==> src/rtl/rgmii_pkg.sv <==
// Shared definitions for the RGMII hex-dump debug path: ASCII constants,
// hexdump FSM encoding and the nibble-to-ASCII helper.
package rgmii_pkg;

    localparam logic [7:0] ASC_0  = 8'h30;
    localparam logic [7:0] ASC_A  = 8'h41;
    localparam logic [7:0] ASC_SP = 8'h20;
    localparam logic [7:0] ASC_CR = 8'h0D;
    localparam logic [7:0] ASC_LF = 8'h0A;

    typedef enum logic [9:0] {
        IDLE      = 10'b00_0000_0001,
        LOAD      = 10'b00_0000_0010,
        HI_ISSUE  = 10'b00_0000_0100,
        HI_WAIT   = 10'b00_0000_1000,
        LO_ISSUE  = 10'b00_0001_0000,
        LO_WAIT   = 10'b00_0010_0000,
        SEP_ISSUE = 10'b00_0100_0000,
        SEP_WAIT  = 10'b00_1000_0000,
        LF_ISSUE  = 10'b01_0000_0000,
        LF_WAIT   = 10'b10_0000_0000
    } hexdump_state_t;

    function automatic logic [7:0] hex_ascii(input logic [3:0] nib);
        if (nib < 4'd10)
            return ASC_0 + {4'd0, nib};
        else
            return ASC_A + {4'd0, nib} - 8'd10;
    endfunction

endpackage

==> src/rtl/sync_fifo.sv <==
// Single-clock FIFO with registered read data. A pop frees its slot before a
// same-cycle push is qualified, so a full FIFO still accepts a push on a pop.
module sync_fifo #(
    parameter int WIDTH = 9,
    parameter int DEPTH = 64
) (
    input  logic                     clk,
    input  logic                     reset,
    input  logic                     push,
    input  logic                     pop,
    input  logic [WIDTH-1:0]         din,
    output logic [WIDTH-1:0]         dout,
    output logic                     full,
    output logic                     empty,
    output logic [$clog2(DEPTH):0]   level
);
    localparam int AW = $clog2(DEPTH);

    logic [WIDTH-1:0] mem [DEPTH];
    logic [AW:0]      wr_ptr;
    logic [AW:0]      rd_ptr;
    logic             do_push;
    logic             do_pop;

    assign level   = wr_ptr - rd_ptr;
    assign full    = (level == (AW+1)'(DEPTH));
    assign empty   = (level == '0);
    assign do_pop  = pop && !empty;
    assign do_push = push && (!full || do_pop);

    always_ff @(posedge clk) begin
        if (reset) begin
            wr_ptr <= '0;
            rd_ptr <= '0;
            dout   <= '0;
        end else begin
            if (do_push) wr_ptr <= wr_ptr + 1'b1;
            if (do_pop)  rd_ptr <= rd_ptr + 1'b1;
            // Head entry trails a fresh write by one cycle; the consumer never
            // samples it sooner than that.
            dout <= mem[rd_ptr[AW-1:0]];
        end
    end

    always_ff @(posedge clk) begin
        if (do_push) mem[wr_ptr[AW-1:0]] <= din;
    end

endmodule

==> src/rtl/rgmii_hexdump.sv <==
// Buffers RGMII receive bytes and renders them as ASCII hex lines on the
// uart_tx byte/strobe interface, one character per tx_dv.
module rgmii_hexdump
    import rgmii_pkg::*;
#(
    parameter int FIFO_DEPTH     = 64,
    parameter int BYTES_PER_LINE = 16
) (
    input  logic                           clk,
    input  logic                           reset,
    input  logic                           in_valid,
    input  logic [7:0]                     in_data,
    input  logic                           in_last,
    output logic                           in_ready,
    output logic                           tx_dv,
    output logic [7:0]                     tx_byte,
    input  logic                           tx_active,
    input  logic                           tx_done,
    output logic                           overflow,
    output logic [15:0]                    drop_cnt,
    output logic [$clog2(FIFO_DEPTH):0]    fifo_level
);
    hexdump_state_t state;
    logic [8:0]     fifo_dout;
    logic           fifo_full;
    logic           fifo_empty;
    logic           pop;
    logic [7:0]     cur_byte;
    logic           cur_last;
    logic [7:0]     col;
    logic           crlf;

    assign pop      = (state == LOAD);
    assign in_ready = !fifo_full;

    sync_fifo #(.WIDTH(9), .DEPTH(FIFO_DEPTH)) u_fifo (
        .clk   (clk),
        .reset (reset),
        .push  (in_valid),
        .pop   (pop),
        .din   ({in_last, in_data}),
        .dout  (fifo_dout),
        .full  (fifo_full),
        .empty (fifo_empty),
        .level (fifo_level)
    );

    always_ff @(posedge clk) begin
        if (reset) begin
            overflow <= 1'b0;
            drop_cnt <= '0;
        end else begin
            overflow <= in_valid && fifo_full && !pop;
            if (in_valid && fifo_full && !pop && drop_cnt != 16'hFFFF)
                drop_cnt <= drop_cnt + 16'd1;
        end
    end

    // Each ISSUE state raises tx_dv for one cycle once uart_tx is idle, then
    // moves to WAIT on the following cycle. LOAD pre-issues the high nibble so
    // the first character leaves two cycles after the push.
    always_ff @(posedge clk) begin
        if (reset) begin
            state    <= IDLE;
            tx_dv    <= 1'b0;
            tx_byte  <= 8'h00;
            cur_byte <= 8'h00;
            cur_last <= 1'b0;
            col      <= 8'd0;
            crlf     <= 1'b0;
        end else begin
            tx_dv <= 1'b0;
            unique case (state)
                IDLE: if (!fifo_empty) state <= LOAD;
                LOAD: begin
                    cur_byte <= fifo_dout[7:0];
                    cur_last <= fifo_dout[8];
                    state    <= HI_ISSUE;
                    if (!tx_active) begin
                        tx_dv   <= 1'b1;
                        tx_byte <= hex_ascii(fifo_dout[7:4]);
                    end
                end
                HI_ISSUE: begin
                    if (tx_dv) state <= HI_WAIT;
                    else if (!tx_active) begin
                        tx_dv   <= 1'b1;
                        tx_byte <= hex_ascii(cur_byte[7:4]);
                    end
                end
                HI_WAIT: if (tx_done) state <= LO_ISSUE;
                LO_ISSUE: begin
                    if (tx_dv) state <= LO_WAIT;
                    else if (!tx_active) begin
                        tx_dv   <= 1'b1;
                        tx_byte <= hex_ascii(cur_byte[3:0]);
                    end
                end
                LO_WAIT: if (tx_done) state <= SEP_ISSUE;
                SEP_ISSUE: begin
                    if (tx_dv) state <= SEP_WAIT;
                    else if (!tx_active) begin
                        tx_dv <= 1'b1;
                        if (cur_last || col == 8'(BYTES_PER_LINE - 1)) begin
                            tx_byte <= ASC_CR;
                            col     <= 8'd0;
                            crlf    <= 1'b1;
                        end else begin
                            tx_byte <= ASC_SP;
                            col     <= col + 8'd1;
                            crlf    <= 1'b0;
                        end
                    end
                end
                SEP_WAIT: if (tx_done) state <= crlf ? LF_ISSUE : IDLE;
                LF_ISSUE: begin
                    if (tx_dv) state <= LF_WAIT;
                    else if (!tx_active) begin
                        tx_dv   <= 1'b1;
                        tx_byte <= ASC_LF;
                    end
                end
                LF_WAIT: if (tx_done) state <= IDLE;
                default: state <= IDLE;
            endcase
        end
    end

endmodule

==> config.mk <==
export PLATFORM = asap7
export DESIGN_NAME = rgmii_hexdump
export DESIGN_NICKNAME = d
export VERILOG_FILES = /design/src/rtl/rgmii_pkg.sv /design/src/rtl/sync_fifo.sv /design/src/rtl/rgmii_hexdump.sv
export SDC_FILE = /design/constraint.sdc
export NUM_CORES = 1
export LEC_CHECK = 0
export ABC_AREA = 0
export ABC_CLOCK_PERIOD_IN_PS = 517
export BUFFER_PORTS_ARGS = -buffer_cell BUFx2_ASAP7_75t_R
export CORE_UTILIZATION = 60
export CORNER = BC
export CTS_CLUSTER_SIZE = 28
export DETAILED_ROUTE_END_ITERATION = 12
export PLACE_DENSITY = 0.79
export SLEW_MARGIN = 20
export SYNTH_ARGS = -nofsm -noshare
export SYNTH_HDL_FRONTEND = slang
export SYNTH_SLANG_ARGS = --single-unit
==> constraint.sdc <==
# times in ps, capacitances in fF
create_clock -name clk -period 517 [get_ports clk]
set_input_delay 103.4 -clock clk [delete_from_list [all_inputs] [get_ports clk]]
set_output_delay 103.4 -clock clk [all_outputs]
set_load 3 [all_outputs]
==> metrics, run 1 <==
crit path capture in_ready; post-layout instance area 475 sq um; CTS clock-pin slew for the worst setup and hold paths 16 ps; combinational share of power 0.154; crit path DAT 356 ps; dpl hpwl 6160 um; XOR/XNOR Fraction of Synth Area 0.00689; synth-to-layout area growth 1.22%; Longest Clk Path Bufs 3; Crit path buffers/inverters 2; Slew Limit Fails 0; Clock power frac 0.346; crit start category flop; # diodes 0; complex-gate fraction of the synthesized area 0.269; Routed WL 9970 um; largest net degree at the start of global routing 127; reg-to-reg setup timing slack 66 ps; clk_skew 8.07 ps; TritonRoute pass-1 iters 4; fin crit period 459 ps; largest area contributor in the netlist DFFHQNx1; Sw Ratio 0.264; Post-CTS Setup Repair Bufs 0; Setup Viol. Count Final 0; GP Congestion 0.577; critical path's top delay family simple AND/OR/NAND/NOR gates; Horiz. Die Dim 30.0 um; Final period util 0.888; first-pass GRT wire length 15100 um; Clock Sinks 652; most frequent cells in the layout AO21x1 (689), DFFHQNx1 (650), INVx1 (514), AND3x1 (508), NAND2x1 (281); P_sw 1110 uW; Die Y-Extent 30.0 um; vias in the first global route 27900; TNS Setup 0 ps; Yosys cell types 44; worst setup path startpoint u_fifo.rd_ptr[0]; post-synthesis async set-or-reset flop share 0; Starting Density 0.605; critical path depth 10; placed cell area 459 sq um; Flop pwr share 0.500; number of fill cells 3950; # IOs 48; vias 33100; Yosys warning count 1; RR Startpoint u_fifo.rd_ptr[0]; post-DR wirelength/cell 2.53 um; final hold vios 0; max_slew headroom 0.00635; hold_buf cts 0; top_reg_cell synth DFFHQNx1; internal power 3110 uW; worst-path fanout max 15; Syn Inst Count 3875; Place WS 79.5 ps; Std-Cell Rows 103; crit path max-delay cell type DFFHQNx3; status finished, final reports clean; Placed Cells 3884; CTS Buf Count 35; RSZ-0062 raised after global routing false; main combinational cell family by area after synthesis compound AO/OA/AOI/OAI gates; WP data required 414 ps; overall routing resource usage 0.128; most common cell after layout, fill and taps aside AO21x1; Design Power 4220 uW; Most Frequent Cell on Critical Path AND2x2; Syn Area/Cell 0.121 sq um; Peak VDD IR 3.95 mV; die footprint 899 sq um; fin worst setup slack 57.7 ps; share of Yosys cell area claimed by the top area cell type 0.405; CP cell instances INVx3 > AND2x2 > FAx1 > AND2x2 > AO221x1 > AND3x1 > OR5x1 > AOI211x1 > NAND2x1 > BUFx2; Reg2Reg Depth 10; maximum clock frequency 2180 MHz; layout cell share with drive strength beyond 1 0.184; synth top area cells DFFHQNx1 (40%), AO21x1 (13%), AND3x1 (9.5%); DR iter-0 viols 873; CTS tree done; ANT nets after route 0; crit path capture type output pin; Clock Latency Late Sink 73 ps; Port Buffers 46; core box area 776 sq um; slowest stage delay, CP 52 ps; Post-Syn Nets 3890; simple-gate share of the synthesized area 0.211; Hold/Removal Path Class flop to flop; Leak 0.334 uW; # nets final 3681; total grt overflow 0; DRC 0; CTS resizes 0; CTS H-Tree Depth 2; fin cells 3946; R2R Path End u_fifo.dout[5]; Netlist Area Pre-Place 470 sq um; pwr dens 8880 mW/mm^2; synthesized flop and latch total 652; Clock Tree Root BUFx8; Least-Margin Pin Slew 318 ps; vias per inst 8.38; adder-cell share of the synthesized area 0.000993; Worst Hold Depth 1; Seq/Total Area, Yosys 0.405; Max Cap Viol 0; WS Path Type flop to output pin
metrics by stage:
stage / utilization / hold slack (ps)
detailed placement: 0.592 / 43.2
CTS: 0.611 / 43.7
floorplan: - / 38.0
finish: 0.612 / 42.5
global placement: 0.592 / 43.1
global route: 0.612 / 44.7
final cells by class:
| type | count | area, sq um | share of cell area |
|---|---|---|---|
| multi-input combinational | 2355 | 230 | 0.483 |
| inverter | 517 | 22.7 | 0.0477 |
| clock inverter | 5 | 0.773 | 0.00163 |
| timing repair buffer | 104 | 10.4 | 0.0219 |
| sequential | 652 | 190 | 0.400 |
| clock buffer | 54 | 14.2 | 0.0299 |
| tap | 258 | 7.52 | 0.0158 |
| tie | 1 | 0.0437 | 0.0000920 |
synth_stat cells (48+ instances only):
cell        n
DFFHQNx1  652
BUFx2     308
AO21x1    689
NAND2x2    49
AOI21x1   144
AND3x1    511
NAND2x1   281
NOR2x1     83
OA21x2     93
OR4x1      48
OA211x2   244
INVx1     516
worst min-delay path by stage:
stage / startpoint / end / slack [ps]
2_1_floorplan: crlf / crlf / 38
3_3_place_gp: crlf / crlf / 43
3_5_place_dp: crlf / crlf / 43
4_1_cts: crlf / crlf / 44
5_1_grt: crlf / crlf / 45
6_report: crlf / crlf / 42
registers in the layout, summed over array words and instances, names as in the netlist:
register       cells
u_fifo.mem       576
drop_cnt          16
state             10
u_fifo.dout        9
col                8
cur_byte           8
tx_byte            7
u_fifo.rd_ptr      7
u_fifo.wr_ptr      7
crlf               1
cur_last           1
overflow           1
tx_dv              1
cells by family (layout without fill, tap and decap cells):
| logic type | after synthesis | in the layout |
|---|---|---|
| AOI/OAI and AO/OA | 1254 | 1254 |
| buffers and inverters | 867 | 680 |
| DFF | 652 | 652 |
| adders and majority gates | 3 | 3 |
| and+or+nand+nor | 1078 | 1078 |
| xor gates and xnor gates | 20 | 20 |
| other | 1 | 1 |
power groups by stage:
stage	registers [uW]	logic (uW)	clock network, uW
after floorplan	2170	580	0
after global placement	2180	637	0
after detailed placement	2180	639	0
after CTS	2110	641	1460
after global routing	2110	675	1500
final	2110	651	1460
layer usage:
layer,vias up,wire [um],global-route usage
M1,12700,-,-
M2,17900,3750,0.335
M3,2385,4740,0.255
M4,109,1370,0.0226
M5,2,107,0.0129
M6,0,3,0
M7,-,0,0
(Power assumes the default switching activity.)
==> run 2: changes to the inputs <==
==> constraint.sdc (replaced) <==
# times in ps, capacitances in fF
create_clock -name clk -period 517 [get_ports clk]
set_input_delay 103.4 -clock clk [delete_from_list [all_inputs] [get_ports clk]]
set_output_delay 103.4 -clock clk [all_outputs]
set_load 1 [all_outputs]
==> run 2 against run 1 <==
Clock power barely moved. Hold slack improved by 0.30 ps. Sequential power barely moved. Routed wire length rose by 0.42%. Sequential share of layout area barely moved. Register-to-register slack got worse by 8 ps. Via count fell by 0.29%. Sequential cell count did not move. Worst setup slack got worse by 17 ps. Clock-buffer cell count did not move. Largest cell class unchanged.
==> metrics, run 2 (synthesized netlist as in run 1, its figures left out) <==
post-DR wirelength/cell 2.53 um (+0.24%); final hold vios 0 (unchanged); Post-CTS Setup Repair Bufs 0 (unchanged); Final period util 0.922 (+0.0335); Clock Tree Root BUFx8; max FFs per register 576 (unchanged); first-pass GRT wire length 15200 um (+0.95%); overall routing resource usage 0.130 (+0.00146); CTS clock-pin slew for the worst setup and hold paths 15 ps (about the same); RR Startpoint u_fifo.rd_ptr[0]; TNS Setup 0 ps (unchanged); core box area 776 sq um (unchanged); dpl hpwl 6200 um (+0.62%); CTS resizes 0 (unchanged); total grt overflow 0 (unchanged); Longest Clk Path Bufs 3 (unchanged); Least-Margin Pin Slew 261 ps (-57.4 ps); # nets final 3687 (+0.16%); CTS tree done; Horiz. Die Dim 30.0 um (unchanged); Routed WL 10000 um (+0.42%); M4 WL 1360 um (-0.95%); Starting Density 0.605 (unchanged); max_slew headroom 0.186 (+0.179); TritonRoute pass-1 iters 4 (unchanged); DR iter-0 viols 1152 (+32%); Die Y-Extent 30.0 um (unchanged); Port Buffers 46 (unchanged); clk_skew 8.58 ps (+0.514 ps); # diodes 0 (unchanged); crit path capture in_ready; synth-to-layout area growth 1.31% (about the same); crit start category flop; CTS Buf Count 35 (unchanged); RSZ-0062 raised after global routing false; vias 33000 (-0.29%); Reg2Reg Depth 10 (unchanged); WL M2 3790 um (+1.1%); # IOs 48 (unchanged); DRC 0 (unchanged); vias per inst 8.34 (-0.47%); WS Path Type flop to output pin; Peak VDD IR 3.96 mV (+0.36%); Std-Cell Rows 103 (unchanged); GP Congestion 0.582 (+0.97%); largest net degree at the start of global routing 115 (-9.4%); pwr dens 8910 mW/mm^2 (+0.36%); hold_buf cts 0 (unchanged); die footprint 899 sq um (unchanged); Hold/Removal Path Class flop to flop; crit path capture type output pin; Max Cap Viol 0 (unchanged); most common cell after layout, fill and taps aside AO21x1; CTS H-Tree Depth 2 (unchanged); Leak 0.335 uW (about the same); reg-to-reg setup timing slack 58 ps (-8 ps); layout cell share with drive strength beyond 1 0.186 (+0.00155); M3 WL post-DR 4750 um (+0.40%); WP data required 414 ps (about the same); hold slack 42.8 ps (+0.300 ps); status finished, final reports clean; vias in the first global route 27900 (-0.15%); worst setup path startpoint u_fifo.rd_ptr[0]; ANT nets after route 0 (unchanged); crit path DAT 373 ps (+17 ps); Clock Latency Late Sink 74 ps (about the same); fin crit period 477 ps (+17.3 ps); maximum clock frequency 2100 MHz (-3.6%); worst-path fanout max 25 (+10); Slew Limit Fails 0 (unchanged); Clock Sinks 652 (unchanged); R2R Path End u_fifo.dout[5]; Setup Viol. Count Final 0 (unchanged); most frequent cells in the layout AO21x1 (689), DFFHQNx1 (650), INVx1 (514), AND3x1 (508), NAND2x1 (281)
==> run 2: report_power, final <==
group / leakage (uW) / internal [uW] / switching [uW] / total [uW]
Combinational: 0.218 / 284 / 362 / 646
Clock: 0.0148 / 792 / 687 / 1480
Sequential: 0.102 / 2050 / 64.6 / 2110
Total: 0.335 / 3120 / 1110 / 4240
==> run 2: stage by stage <==
stage | setup slack, ps | power [uW] | util | instances | instance area, sq um
floorplan | 101 | 2740 | - | 3875 | 470
global route | 26.0 | 4310 | 0.613 | 3953 | 476
CTS | 38.9 | 4230 | 0.612 | 3952 | 475
detailed placement | 74.5 | 2810 | 0.592 | 3892 | 460
finish | 40.4 | 4240 | 0.613 | 3953 | 476
global placement | 81.2 | 2810 | 0.592 | 3892 | 460
==> run 2: layout make-up <==
type / instances / area, sq um
clock buffers: 54 / 14.4
clock inverters: 6 / 1.04
fillers: 4025 / 301
inverters: 517 / 22.7
multi-input cells: 2355 / 230
flip-flops and latches: 652 / 190
well taps: 258 / 7.52
tie cells: 1 / 0.0437
repair buffers: 110 / 10.4
==> run 2: critical path, cell delays in order (launching register included) <==
cell	delay, ps
DFFHQNx3	79
INVx3	13
AND2x2	18
FAx1	25
AND2x2	25
AO221x1	26
AND3x1	15
OR5x1	38
AOI211x1	30
NAND2x1	9
BUFx2	16
==> run 2: how the worst min path moves through the flow <==
stage                           start          end  cells past startpoint
after floorplan                  crlf         crlf                      1
after global placement    drop_cnt[7]  drop_cnt[7]                      1
after detailed placement         crlf         crlf                      1
after CTS                        crlf         crlf                      1
after global routing             crlf         crlf                      1
final                            crlf         crlf                      1
==> run 2: routing by layer <==
| layer | GRT usage | vias up | part of all wire |
|---|---|---|---|
| M3 | 0.257 | 2296 | 0.47 |
| M6 | 0 | 0 | 0.00010 |
| M5 | 0.0120 | 4 | 0.010 |
| M2 | 0.337 | 17900 | 0.38 |
| M4 | 0.0272 | 104 | 0.14 |
| M7 | 0 | - | 0 |
| M1 | - | 12700 | - |
